$ cat src/rtl/mod_barrett_param_gen_32b_if.sv
// Handshake and result bundle between the Barrett parameter generator and its controller.
// The master side requests computations; the slave side (the generator) returns K/U.
interface mod_barrett_param_gen_32b_if #(
    parameter int DW = 32
);
    localparam int KW = $clog2(DW) + 1;

    logic              iEn;
    logic              iClr;
    logic              iStart;
    logic [DW-1:0]     iMod;
    logic              oBusy;
    logic              oDone;
    logic              oErr;
    logic              oValid;
    logic [KW-1:0]     oK;
    logic [2*DW-1:0]   oU;

    modport master (
        output iEn, iClr, iStart, iMod,
        input  oBusy, oDone, oErr, oValid, oK, oU
    );

    modport slave (
        input  iEn, iClr, iStart, iMod,
        output oBusy, oDone, oErr, oValid, oK, oU
    );
endinterface

$ cat src/rtl/mod_barrett_param_gen_32b.sv
// Barrett constant generator: K = bitlen(M), U = floor(2^(2K)/M) via a restoring divider,
// one quotient bit per cycle. Results are held until the next computation completes.
//
// state  | meaning
// IDLE   | waiting for iStart, results held
// NORM   | priority-encode K from captured M, prime divider
// DIV    | 2K+1 restoring-divide iterations, MSB of dividend first
// DONE   | oDone (and oErr for M=0) asserted, results just updated
module mod_barrett_param_gen_32b #(
    parameter int DW = 32
) (
    input  logic                          iClk,
    input  logic                          iRstN,
    mod_barrett_param_gen_32b_if.slave    bus
);
    localparam int KW = $clog2(DW) + 1;
    localparam int CW = KW + 1;

    typedef enum logic [1:0] {
        S_IDLE = 2'd0,
        S_NORM = 2'd1,
        S_DIV  = 2'd2,
        S_DONE = 2'd3
    } state_t;

    state_t           state_q, state_d;
    logic [DW-1:0]    mod_q, mod_d;
    logic [KW-1:0]    k_q, k_d;
    logic [CW-1:0]    cnt_q, cnt_d;
    logic [DW:0]      r_q, r_d;
    logic [2*DW-1:0]  q_q, q_d;
    logic             err_q, err_d;
    logic [KW-1:0]    ok_q, ok_d;
    logic [2*DW-1:0]  ou_q, ou_d;
    logic             valid_q, valid_d;

    logic [KW-1:0]    msb_k;
    logic             div_bit;
    logic [DW+1:0]    r_shift;
    logic             sub_ge;
    logic [DW:0]      r_sub;
    logic [DW:0]      r_next;
    logic [2*DW-1:0]  q_next;

    always_comb begin
        msb_k = '0;
        for (int i = 0; i < DW; i++) begin
            if (mod_q[i]) msb_k = KW'(i + 1);
        end
    end

    // Dividend 2^(2K) is a single 1 followed by 2K zeros; the 1 lands on the first iteration.
    always_comb begin
        div_bit = (cnt_q == {k_q, 1'b1});
        r_shift = {r_q, div_bit};
        sub_ge  = (r_shift >= {2'b00, mod_q});
        // When subtracting, the result is below M, so the low DW+1 bits are exact.
        r_sub   = r_shift[DW:0] - {1'b0, mod_q};
        r_next  = sub_ge ? r_sub : r_shift[DW:0];
        q_next  = (q_q << 1) | {{(2*DW-1){1'b0}}, sub_ge};
    end

    always_comb begin
        state_d = state_q;
        mod_d   = mod_q;
        k_d     = k_q;
        cnt_d   = cnt_q;
        r_d     = r_q;
        q_d     = q_q;
        err_d   = err_q;
        ok_d    = ok_q;
        ou_d    = ou_q;
        valid_d = valid_q;

        if (bus.iClr) begin
            state_d = S_IDLE;
            mod_d   = '0;
            k_d     = '0;
            cnt_d   = '0;
            r_d     = '0;
            q_d     = '0;
            err_d   = 1'b0;
            ok_d    = '0;
            ou_d    = '0;
            valid_d = 1'b0;
        end else if (bus.iEn) begin
            unique case (state_q)
                S_IDLE: begin
                    if (bus.iStart) begin
                        mod_d   = bus.iMod;
                        valid_d = 1'b0;
                        state_d = S_NORM;
                    end
                end
                S_NORM: begin
                    if (mod_q == '0) begin
                        ok_d    = '0;
                        ou_d    = '1;
                        err_d   = 1'b1;
                        valid_d = 1'b1;
                        state_d = S_DONE;
                    end else begin
                        k_d     = msb_k;
                        cnt_d   = {msb_k, 1'b1};
                        r_d     = '0;
                        q_d     = '0;
                        err_d   = 1'b0;
                        state_d = S_DIV;
                    end
                end
                S_DIV: begin
                    r_d   = r_next;
                    q_d   = q_next;
                    cnt_d = cnt_q - CW'(1);
                    if (cnt_q == CW'(1)) begin
                        ok_d    = k_q;
                        ou_d    = q_next;
                        valid_d = 1'b1;
                        state_d = S_DONE;
                    end
                end
                S_DONE: begin
                    state_d = S_IDLE;
                end
                default: begin
                    state_d = S_IDLE;
                end
            endcase
        end
    end

    always_ff @(posedge iClk or negedge iRstN) begin
        if (!iRstN) begin
            state_q <= S_IDLE;
            mod_q   <= '0;
            k_q     <= '0;
            cnt_q   <= '0;
            r_q     <= '0;
            q_q     <= '0;
            err_q   <= 1'b0;
            ok_q    <= '0;
            ou_q    <= '0;
            valid_q <= 1'b0;
        end else begin
            state_q <= state_d;
            mod_q   <= mod_d;
            k_q     <= k_d;
            cnt_q   <= cnt_d;
            r_q     <= r_d;
            q_q     <= q_d;
            err_q   <= err_d;
            ok_q    <= ok_d;
            ou_q    <= ou_d;
            valid_q <= valid_d;
        end
    end

    // oDone follows the DONE state so a stall there stretches nothing but holds the pulse.
    assign bus.oBusy  = (state_q != S_IDLE);
    assign bus.oDone  = (state_q == S_DONE);
    assign bus.oErr   = (state_q == S_DONE) && err_q;
    assign bus.oValid = valid_q;
    assign bus.oK     = ok_q;
    assign bus.oU     = ou_q;
endmodule

$ cat src/flat_wrapper.sv
// flat-port wrapper written by rule: the top's interface ports become plain ports
module mod_barrett_param_gen_32b_flat 
#(
    parameter int DW = 32
)
  (iClk, iRstN, bus_iEn, bus_iClr, bus_iStart, bus_iMod, bus_oBusy, bus_oDone, bus_oErr, bus_oValid, bus_oK, bus_oU);
  mod_barrett_param_gen_32b_if #(.DW(DW)) bus_i ();
  input  logic iClk;
  input  logic iRstN;
  input wire logic [$bits(bus_i.iEn)-1:0] bus_iEn;
  input wire logic [$bits(bus_i.iClr)-1:0] bus_iClr;
  input wire logic [$bits(bus_i.iStart)-1:0] bus_iStart;
  input wire logic [$bits(bus_i.iMod)-1:0] bus_iMod;
  output wire logic [$bits(bus_i.oBusy)-1:0] bus_oBusy;
  output wire logic [$bits(bus_i.oDone)-1:0] bus_oDone;
  output wire logic [$bits(bus_i.oErr)-1:0] bus_oErr;
  output wire logic [$bits(bus_i.oValid)-1:0] bus_oValid;
  output wire logic [$bits(bus_i.oK)-1:0] bus_oK;
  output wire logic [$bits(bus_i.oU)-1:0] bus_oU;
  assign bus_i.iEn = bus_iEn;
  assign bus_i.iClr = bus_iClr;
  assign bus_i.iStart = bus_iStart;
  assign bus_i.iMod = bus_iMod;
  assign bus_oBusy = bus_i.oBusy;
  assign bus_oDone = bus_i.oDone;
  assign bus_oErr = bus_i.oErr;
  assign bus_oValid = bus_i.oValid;
  assign bus_oK = bus_i.oK;
  assign bus_oU = bus_i.oU;
  mod_barrett_param_gen_32b #(.DW(DW)) u_core (.iClk(iClk), .iRstN(iRstN), .bus(bus_i));
endmodule
$ cat config.mk
export PLATFORM = asap7
export DESIGN_NAME = mod_barrett_param_gen_32b_flat
export DESIGN_NICKNAME = d
export VERILOG_FILES = /design/src/rtl/mod_barrett_param_gen_32b_if.sv /design/src/rtl/mod_barrett_param_gen_32b.sv /design/src/flat_wrapper.sv
export SDC_FILE = /design/constraint.sdc
export NUM_CORES = 1
export LEC_CHECK = 0
export BUFFER_PORTS_ARGS = -buffer_cell BUFx4_ASAP7_75t_R
export CORE_AREA = 1 1 18.2 18.4
export CORNER = BC
export CTS_CLUSTER_SIZE = 8
export DETAILED_ROUTE_END_ITERATION = 8
export DIE_AREA = 0 0 19.2 19.4
export GPL_ROUTABILITY_DRIVEN = 0
export PLACE_DENSITY_LB_ADDON = 0.05
export SETUP_SLACK_MARGIN = 30.0
export SLEW_MARGIN = 10
export SYNTH_ARGS = -nofsm -noshare
export SYNTH_HDL_FRONTEND = slang
export SYNTH_SLANG_ARGS = --single-unit
$ cat constraint.sdc
# times in ps, capacitances in fF
create_clock -name iClk -period 780 [get_ports iClk]
set_clock_uncertainty 15 [all_clocks]
set_input_delay 156 -clock iClk [delete_from_list [all_inputs] [get_ports iClk]]
set_output_delay 156 -clock iClk [all_outputs]
set_load 0.5 [all_outputs]
Word-level counts from Yosys, hierarchy flattened
Cells that the tools add are included.
{"block": "classes", "addsub": 2, "magnitude_cmp": 1, "eq_ne": 10, "muxes": 79, "bitwise": 1, "reduce_logical": 17}
{"operator": "$mux W64", "n": 4}
{"operator": "$mux W6", "n": 39}
{"operator": "$mux W63", "n": 3}
{"operator": "$mux W33", "n": 4}
{"operator": "$mux W32", "n": 4}
{"operator": "$pmux W64 S2", "n": 1}
{"operator": "$pmux W63 S2", "n": 1}
{"operator": "$pmux W33 S2", "n": 1}
{"operator": "$or A64 B1 Y64", "n": 1}
{"operator": "$ge A34 B32 Y1", "n": 1}
{"operator": "$sub A33 B32 Y33", "n": 1}
{"operator": "$logic_not A32 Y1", "n": 1}
{"operator": "$mux W7", "n": 3}
{"operator": "$pmux W7 S2", "n": 1}
{"operator": "$pmux W6 S2", "n": 1}
{"operator": "$reduce_and A3 Y1", "n": 4}
{"operator": "$mux W1", "n": 11}
{"operator": "$reduce_bool A2 Y1", "n": 5}
{"operator": "$mux W2", "n": 4}
{"operator": "$pmux W2 S4", "n": 1}
{"operator": "$eq A7 B1 Y1 const B", "n": 1}
{"operator": "$eq A7 B7 Y1", "n": 1}
{"operator": "$sub A7 B1 Y7 const B", "n": 1}
{"operator": "$ne A3 B2 Y1 const B", "n": 2}
{"operator": "12 further kinds", "n": 14}
{"block": "word_totals", "register_bits": 215, "inputBits": 37, "out_inout_bits": 74, "word_cells": 120}

Logic depth before layout (Yosys ltp)
Gate-level depths: netlist of the first run.
{"block": "logic_depth", "depth_word": 36, "ltp_mapped": 16, "depth_no_buf": 15}

Worst setup path before layout of the first run
No wires, ideal clock.
{"block": "synth_timing", "path_kind": "reg-to-reg", "from": "register u_core.cnt_q[1]", "to": "register u_core.r_q[30]", "setup_ps": 14.7, "arrival_time_ps": 372.2, "required_time_ps": 750.3, "path_slack_ps": 378.1, "stages_incl_launch_ff": 16, "n_path_buf": 0, "synth_period_minus_slack_ps": 401.9, "path_cell_list": "DFFASRHQNx1 -> XOR2x2 -> OR3x1 -> OR4x1 -> AND2x2 -> FAx1 -> MAJx2 -> MAJx2 -> AO21x1 -> AOI21x1 -> AO211x2 -> NAND2x2 -> INVx2 -> OR5x1 -> AND3x2 -> NAND2x2"}
{"block": "synth_via", "elab_chain_cells": 6, "word_cells_on_any_way": 7, "classes_between": "add/sub: 1; order compare: 1; eq/ne: 1; mux: 4"}
{"item": "start: declaration", "line_no": "mod_barrett_param_gen_32b.sv:29", "text": "logic [CW-1:0] cnt_q, cnt_d;"}
{"item": "start signal: assignment", "line_no": "mod_barrett_param_gen_32b.sv:148", "text": "cnt_q <= cnt_d;"}
{"item": "$eq A7 B7 Y1 (*)", "line_no": "mod_barrett_param_gen_32b.sv:54", "text": "div_bit = (cnt_q == {k_q, 1'b1});"}
{"item": "$sub A33 B32 Y33 or $ge A34 B32 Y1 (tied branches)", "line_no": "mod_barrett_param_gen_32b.sv:58, mod_barrett_param_gen_32b.sv:56"}
{"item": "$mux W33 (*)", "line_no": "mod_barrett_param_gen_32b.sv:59", "text": "r_next = sub_ge ? r_sub : r_shift[DW:0];"}
{"item": "$pmux W33 S2 (*)", "line_no": "mod_barrett_param_gen_32b.sv:87", "text": "unique case (state_q)"}
{"item": "$mux W33 (*)", "line_no": "mod_barrett_param_gen_32b.sv:86", "text": "end else if (bus.iEn) begin"}
{"item": "$mux W33 (*)", "line_no": "mod_barrett_param_gen_32b.sv:75", "text": "if (bus.iClr) begin"}
{"item": "end signal: assignment", "line_no": "mod_barrett_param_gen_32b.sv:149", "text": "r_q <= r_d;"}
{"item": "end: declaration", "line_no": "mod_barrett_param_gen_32b.sv:30", "text": "logic [DW:0] r_q, r_d;"}
Mark *: on every way between the ends. The rest lies on a longest branch, timed or not. The select of a mux whose other input is x is not followed.
A chain may end at the register's enable or synchronous reset.

Worst setup path in the final report of the first run
Same ends and word-level chain as after synthesis.

==> key figures, run 1 <==
Clock tree
  • Clk pin slew, worst setup/hold paths: 11 ps
  • Post-CTS Setup Bufs: 0
  • Clk buf depth: 3
  • # clock sinks: 215
  • Clock latency on the worst-skew pair: 75 ps
  • Clock root cell: BUFx4
  • CTS Buf Count: 30
  • CTS tree: built
  • H-tree depth: 1
  • Hold-fix buffers, CTS: 0
  • PostCTS Resize Cnt: 0

Global route
  • First-pass GRT wire length: 5750 um
  • Global route overflow: 0
  • GRT M3 Usage: 24.1%
  • Vias in the first global route: 11627
  • All-Layer GR Usage: 11.3%
  • GR peak layer: M2
  • Largest net degree at the start of global routing: 134
  • GR Util M2: 26.9%
  • M4 GRT Util: 2.23%

Final layout
  • Final core utilization: 71.5%
  • Fillers: 1589
  • Fin cells: 1697
  • Share of cells above drive strength 1: 29.8%
  • Final Cell Area: 212 sq um
  • Ant diodes: 0
  • Layout Nets: 1607
  • Layout area overhead: 12.4%

Drt
  • Number of vias per cell: 7.59
  • Detailed-route DRC error count: 0
  • Final wirelength: 3530 um
  • Initial DRC count: 355
  • DR pass1 iterations: 4
  • Routed Antenna Nets: 0
  • Vias: 12872
  • DR WL/cell: 2.08 um

STA
  • Slew headroom: 12.9%
  • Final Hold Viols: 0
  • Worst Slack Setup Final: 272 ps
  • Final slew viol count: 0
  • Fin crit share: 65.2%
  • Fin Setup TNS: 0 ps
  • Worst hold slack: 24.0 ps
  • Unrepaired setup endpoints after global routing: no
  • Max Fclk: 1970 MHz
  • Least-Margin Pin Slew: 279 ps
  • Endpoints failing setup: 0
  • Clock period minus worst slack: 508 ps

Floorplan
  • Core area: 297 sq um
  • Die Wd: 19.2 um
  • Die Y: 19.4 um
  • # rows: 64
  • Starting Density: 63.7%
  • Full die area: 372 sq um
  • # IOs: 111

Yosys
  • YS warnings: 1
  • Gate count of the mapped netlist: 1304
  • Synth Register Bits: 215
  • Distinct cells, synth: 44
  • Prevailing post-synth register cell: DFFASRHQNx1
  • Ys async rst share: 100%
  • Mapped Area: 189 sq um
  • Sequential area share after synthesis: 43.1%
  • Avg Cell Area, Syn: 0.145 sq um

Place
  • Post-place setup slack: 281 ps
  • Post-DP HPWL: 2440 um
  • Post-Place Cells: 1663
  • Placed Area: 206 sq um
  • Port Buffers: 110

Critical path
  • Critical path fanouts, max: 42
  • Critical path capture point type: flop
  • Critical path type: reg2reg
  • Critical Path Source Type: flop
  • CP Data Required Time: 821 ps
  • CP Data Arrival Time: 550 ps

Worst hold path
  • Hold crit path type: reg2reg

Job
  • Max Cap Viol: 0

Pwr
  • Design Power: 1.16 mW
  • VDD IR-drop max: 1.76 mV
  • Power per cell area: 5470 mW/mm^2
  • Pleak: 109 nW

Run status
  • Outcome: finished, final reports clean
[final cells by class]
| cell class | count | area, sq um | area share, % |
|---|---|---|---|
| multi-input cells | 839 | 93.2 | 43.9 |
| repair buffers | 119 | 12.6 | 5.93 |
| flip-flops and latches | 215 | 81.5 | 38.4 |
| clock buffers | 32 | 5.28 | 2.49 |
| tie cells | 215 | 9.40 | 4.43 |
| well taps | 128 | 3.73 | 1.76 |
| inverters | 149 | 6.53 | 3.08 |
[cell families (layout without fill, tap and decap cells)]
kind of cell | count (synthesis) | after routing | share of synthesized area (%)
fa+ha+maj | 17 | 17 | 1.22
xor+xnor | 82 | 82 | 7.02
compound gates | 439 | 439 | 26.3
flops | 215 | 215 | 43.1
simple gates | 301 | 301 | 14.8
buf+inv | 249 | 300 | 7.56
other cells | 1 | 215 | 0.0232
[metal layers]
metal	wire [um]	up-vias
M1	-	4764
M2	1250	7253
M3	1840	749
M4	343	106
M5	91	0
M6	0	0
M7	0	-
[registers in the layout, indices dropped and copies added (netlist names)]
signal,cells
u_core.bus.oValid,1
u_core.err_q,1
u_core.mod_q,32
u_core.bus.oK,6
u_core.k_q,6
u_core.r_q,33
u_core.cnt_q,7
u_core.bus.oU,64
u_core.state_q,2
u_core.q_q,63
[cells in the mapped netlist, types with 10 or more instances]
cell type,n,area share (%)
AO32x1,22,1.4
BUFx2,92,3.6
MAJx2,16,1.1
AOI21x1,10,0.62
OR3x1,24,1.1
AND4x1,18,0.97
AO21x1,124,5.7
AO22x1,20,1.4
OA211x2,62,3.8
OAI22x1,68,5.2
INVx1,148,3.4
AND2x2,45,2.1
OR2x2,10,0.46
NAND2x1,147,6.8
DFFASRHQNx1,215,43
XOR2x2,12,1.0
AND3x1,24,1.1
XNOR2x2,63,5.3
OAI21x1,19,1.2
OA21x2,94,5.1
NAND3x1,13,1.1
[placed cells by master, fill, tap and decap left out, types with 12 or more instances in the layout]
cell / instances
MAJx2: 16
OA211x2: 62
OAI21x1: 19
TIEHIx1: 215
AND2x2: 44
AO21x1: 123
AO32x1: 22
NAND3x1: 13
DFFASRHQNx1: 215
XOR2x2: 12
INVx1: 148
OA21x2: 94
AND3x1: 24
BUFx8: 28
AO22x1: 20
OR3x1: 23
OAI22x1: 68
BUFx4: 113
NAND2x1: 146
AND4x1: 18
XNOR2x2: 63
[worst max-delay path, cell delays in order, from the launching register on]
cell and delay [ps]:
DFFASRHQNx1 54, XOR2x2 27, OR3x1 20, OR4x1 33, AND2x2 23, FAx1 23, MAJx2 23, MAJx2 20
AO21x1 22, AOI21x1 21, AO211x2 32, NAND2x2 68, INVx2 37, OR5x1 38, AND3x2 15, NAND2x2 8
[path summary, 6_finish.rpt]
kind	slack, ps	endpoint	start	depth (start not counted)
hold reg to reg	24	u_core.bus.oK[1]	u_core.bus.oK[1]	1
setup / recovery	272	u_core.r_q[30]	u_core.cnt_q[1]	15
min in group asynchronous	75	u_core.bus.oU[12]	iRstN	1
max in group asynchronous	525	u_core.q_q[36]	iRstN	2
setup reg to reg	272	u_core.r_q[30]	u_core.cnt_q[1]	15
hold / removal	24	u_core.bus.oK[1]	u_core.bus.oK[1]	1
[where the power goes]
group	total, mW	switching (mW)	internal, mW
clock	0.312	0.138	0.174
sequential	0.373	0.0362	0.337
combinational	0.477	0.223	0.254
(Power assumes the default switching activity.)
==> run 2, diff against run 1 <==
- CORE_AREA: 1 1 18.2 18.4 -> 1 1 18.7 18.9
- DIE_AREA: 0 0 19.2 19.4 -> 0 0 19.7 19.9
- clock period: 780 -> 520 ps (I/O delays scaled with it)
==> key figures, run 2 (synthesis results as in run 1) <==
Drt
  • Routed Antenna Nets: 0
  • Vias: 12952
  • Final wirelength: 3550 um
  • Number of vias per cell: 7.57
  • DR WL/cell: 2.07 um
  • DR pass1 iterations: 5
  • Initial DRC count: 308
  • Detailed-route DRC error count: 0

Clock tree
  • Clock root cell: BUFx4
  • PostCTS Resize Cnt: 0
  • # clock sinks: 215
  • Clock latency on the worst-skew pair: 76 ps
  • CTS Buf Count: 30
  • Post-CTS Setup Bufs: 0
  • Clk pin slew, worst setup/hold paths: 11 ps
  • Clk buf depth: 3
  • Hold-fix buffers, CTS: 0
  • H-tree depth: 1
  • CTS tree: built

Place
  • Post-DP HPWL: 2520 um
  • Port Buffers: 110
  • Post-place setup slack: 68.4 ps

Worst hold path
  • Hold crit path type: reg2reg

Final layout
  • Fillers: 1693
  • Share of cells above drive strength 1: 30.2%
  • Register area: 81.5 sq um
  • Multi-input gate area: 93.2 sq um
  • Most frequent cells in the layout: DFFASRHQNx1, TIEHIx1, INVx1
  • Max reg flops: 64
  • Final core utilization: 67.6%
  • Layout Nets: 1616
  • Layout area overhead: 12.7%
  • Ant diodes: 0

Run status
  • Outcome: finished, final reports clean

Floorplan
  • Starting Density: 60.0%
  • Full die area: 392 sq um
  • Die Wd: 19.7 um
  • Core area: 315 sq um
  • Die Y: 19.9 um
  • # IOs: 111
  • # rows: 66

STA
  • Worst Slack Setup Final: 59.4 ps
  • Clock period minus worst slack: 461 ps
  • Least-Margin Pin Slew: 273 ps
  • Final slew viol count: 0
  • Slew headroom: 14.8%
  • Max Fclk: 2170 MHz
  • Fin Setup TNS: 0 ps
  • Endpoints failing setup: 0
  • Final Hold Viols: 0
  • Fin crit share: 88.6%
  • Unrepaired setup endpoints after global routing: no

Global route
  • Largest net degree at the start of global routing: 103
  • Vias in the first global route: 11263
  • First-pass GRT wire length: 5600 um
  • Global route overflow: 0
  • All-Layer GR Usage: 10.7%

Critical path
  • Critical path type: reg2reg
  • Critical path capture point type: flop
  • Critical path fanouts, max: 23
  • CP Data Required Time: 562 ps
  • Critical Path Source Type: flop
  • CP Data Arrival Time: 503 ps

Pwr
  • Power per cell area: 8190 mW/mm^2
  • VDD IR-drop max: 2.26 mV
  • Pleak: 109 nW

Job
  • Max Cap Viol: 0
==> run 2: cell types whose count changed in the layout (fill, tap and decap cells not counted) <==
cell / previous run / this run
BUFx10: 1 / 0
BUFx16f: 2 / 0
BUFx3: 6 / 13
BUFx6f: 0 / 5
==> run 2: cell type report <==
| class | count | share of cell area [%] |
|---|---|---|
| Multi-Input combinational cell | 839 | 43.8 |
| Tie cell | 215 | 4.42 |
| Clock buffer | 32 | 2.48 |
| Timing Repair Buffer | 128 | 6.15 |
| Inverter | 149 | 3.07 |
| Tap cell | 132 | 1.81 |
| Sequential cell | 215 | 38.3 |
==> run 2: metrics by stage <==
step | cell area, sq um | hold WS (ps) | cells | total power [mW]
2_1_floorplan | 198 | 21.9 | 1518 | 1.14
3_3_place_gp | 207 | 22.9 | 1677 | 1.28
3_5_place_dp | 208 | 23.2 | 1678 | 1.28
4_1_cts | 213 | 23.5 | 1710 | 1.75
5_1_grt | 213 | 24.2 | 1710 | 1.80
6_report | 213 | 23.2 | 1710 | 1.74
==> run 2: where the power goes <==
| part | internal [mW] | switching (mW) |
|---|---|---|
| clock | 0.261 | 0.207 |
| sequential | 0.505 | 0.0550 |
| combinational | 0.382 | 0.334 |
| total | 1.15 | 0.596 |
==> run 2: critical path, stage by stage, from the launching register on <==
cell and delay (ps):
DFFASRHQNx1 52, XOR2x2 26, OR3x1 20, OR4x1 33, AND2x2 23, FAx1 23, MAJx2 23, MAJx2 20
AO21x1 22, AOI21x1 21, AO211x2 31, NAND2x2 33, BUFx6f 28, BUFx3 25, AO21x1 14, AO32x1 17
==> run 2: routing by layer <==
metal,vias up,routed length [um],share of wire (%),track usage [%]
M1,4784,-,-,-
M2,7366,1300,37,25.0
M3,690,1830,51,23.0
M4,112,322,9.1,2.23
M5,0,103,2.9,2.02
M6,0,0,0,0
M7,-,0,0,0
==> run 2: path summary, 6_finish.rpt <==
check / start / endpoint / slack (ps) / cells past startpoint
setup reg to reg: u_core.cnt_q[5] / u_core.r_q[5] / 59 / 15
max in group asynchronous: iRstN / u_core.bus.oU[57] / 323 / 2
hold / removal: u_core.q_q[7] / u_core.q_q[8] / 23 / 1
hold reg to reg: u_core.q_q[7] / u_core.q_q[8] / 23 / 1
setup / recovery: u_core.cnt_q[5] / u_core.r_q[5] / 59 / 15
min in group asynchronous: iRstN / u_core.bus.oU[14] / 38 / 1
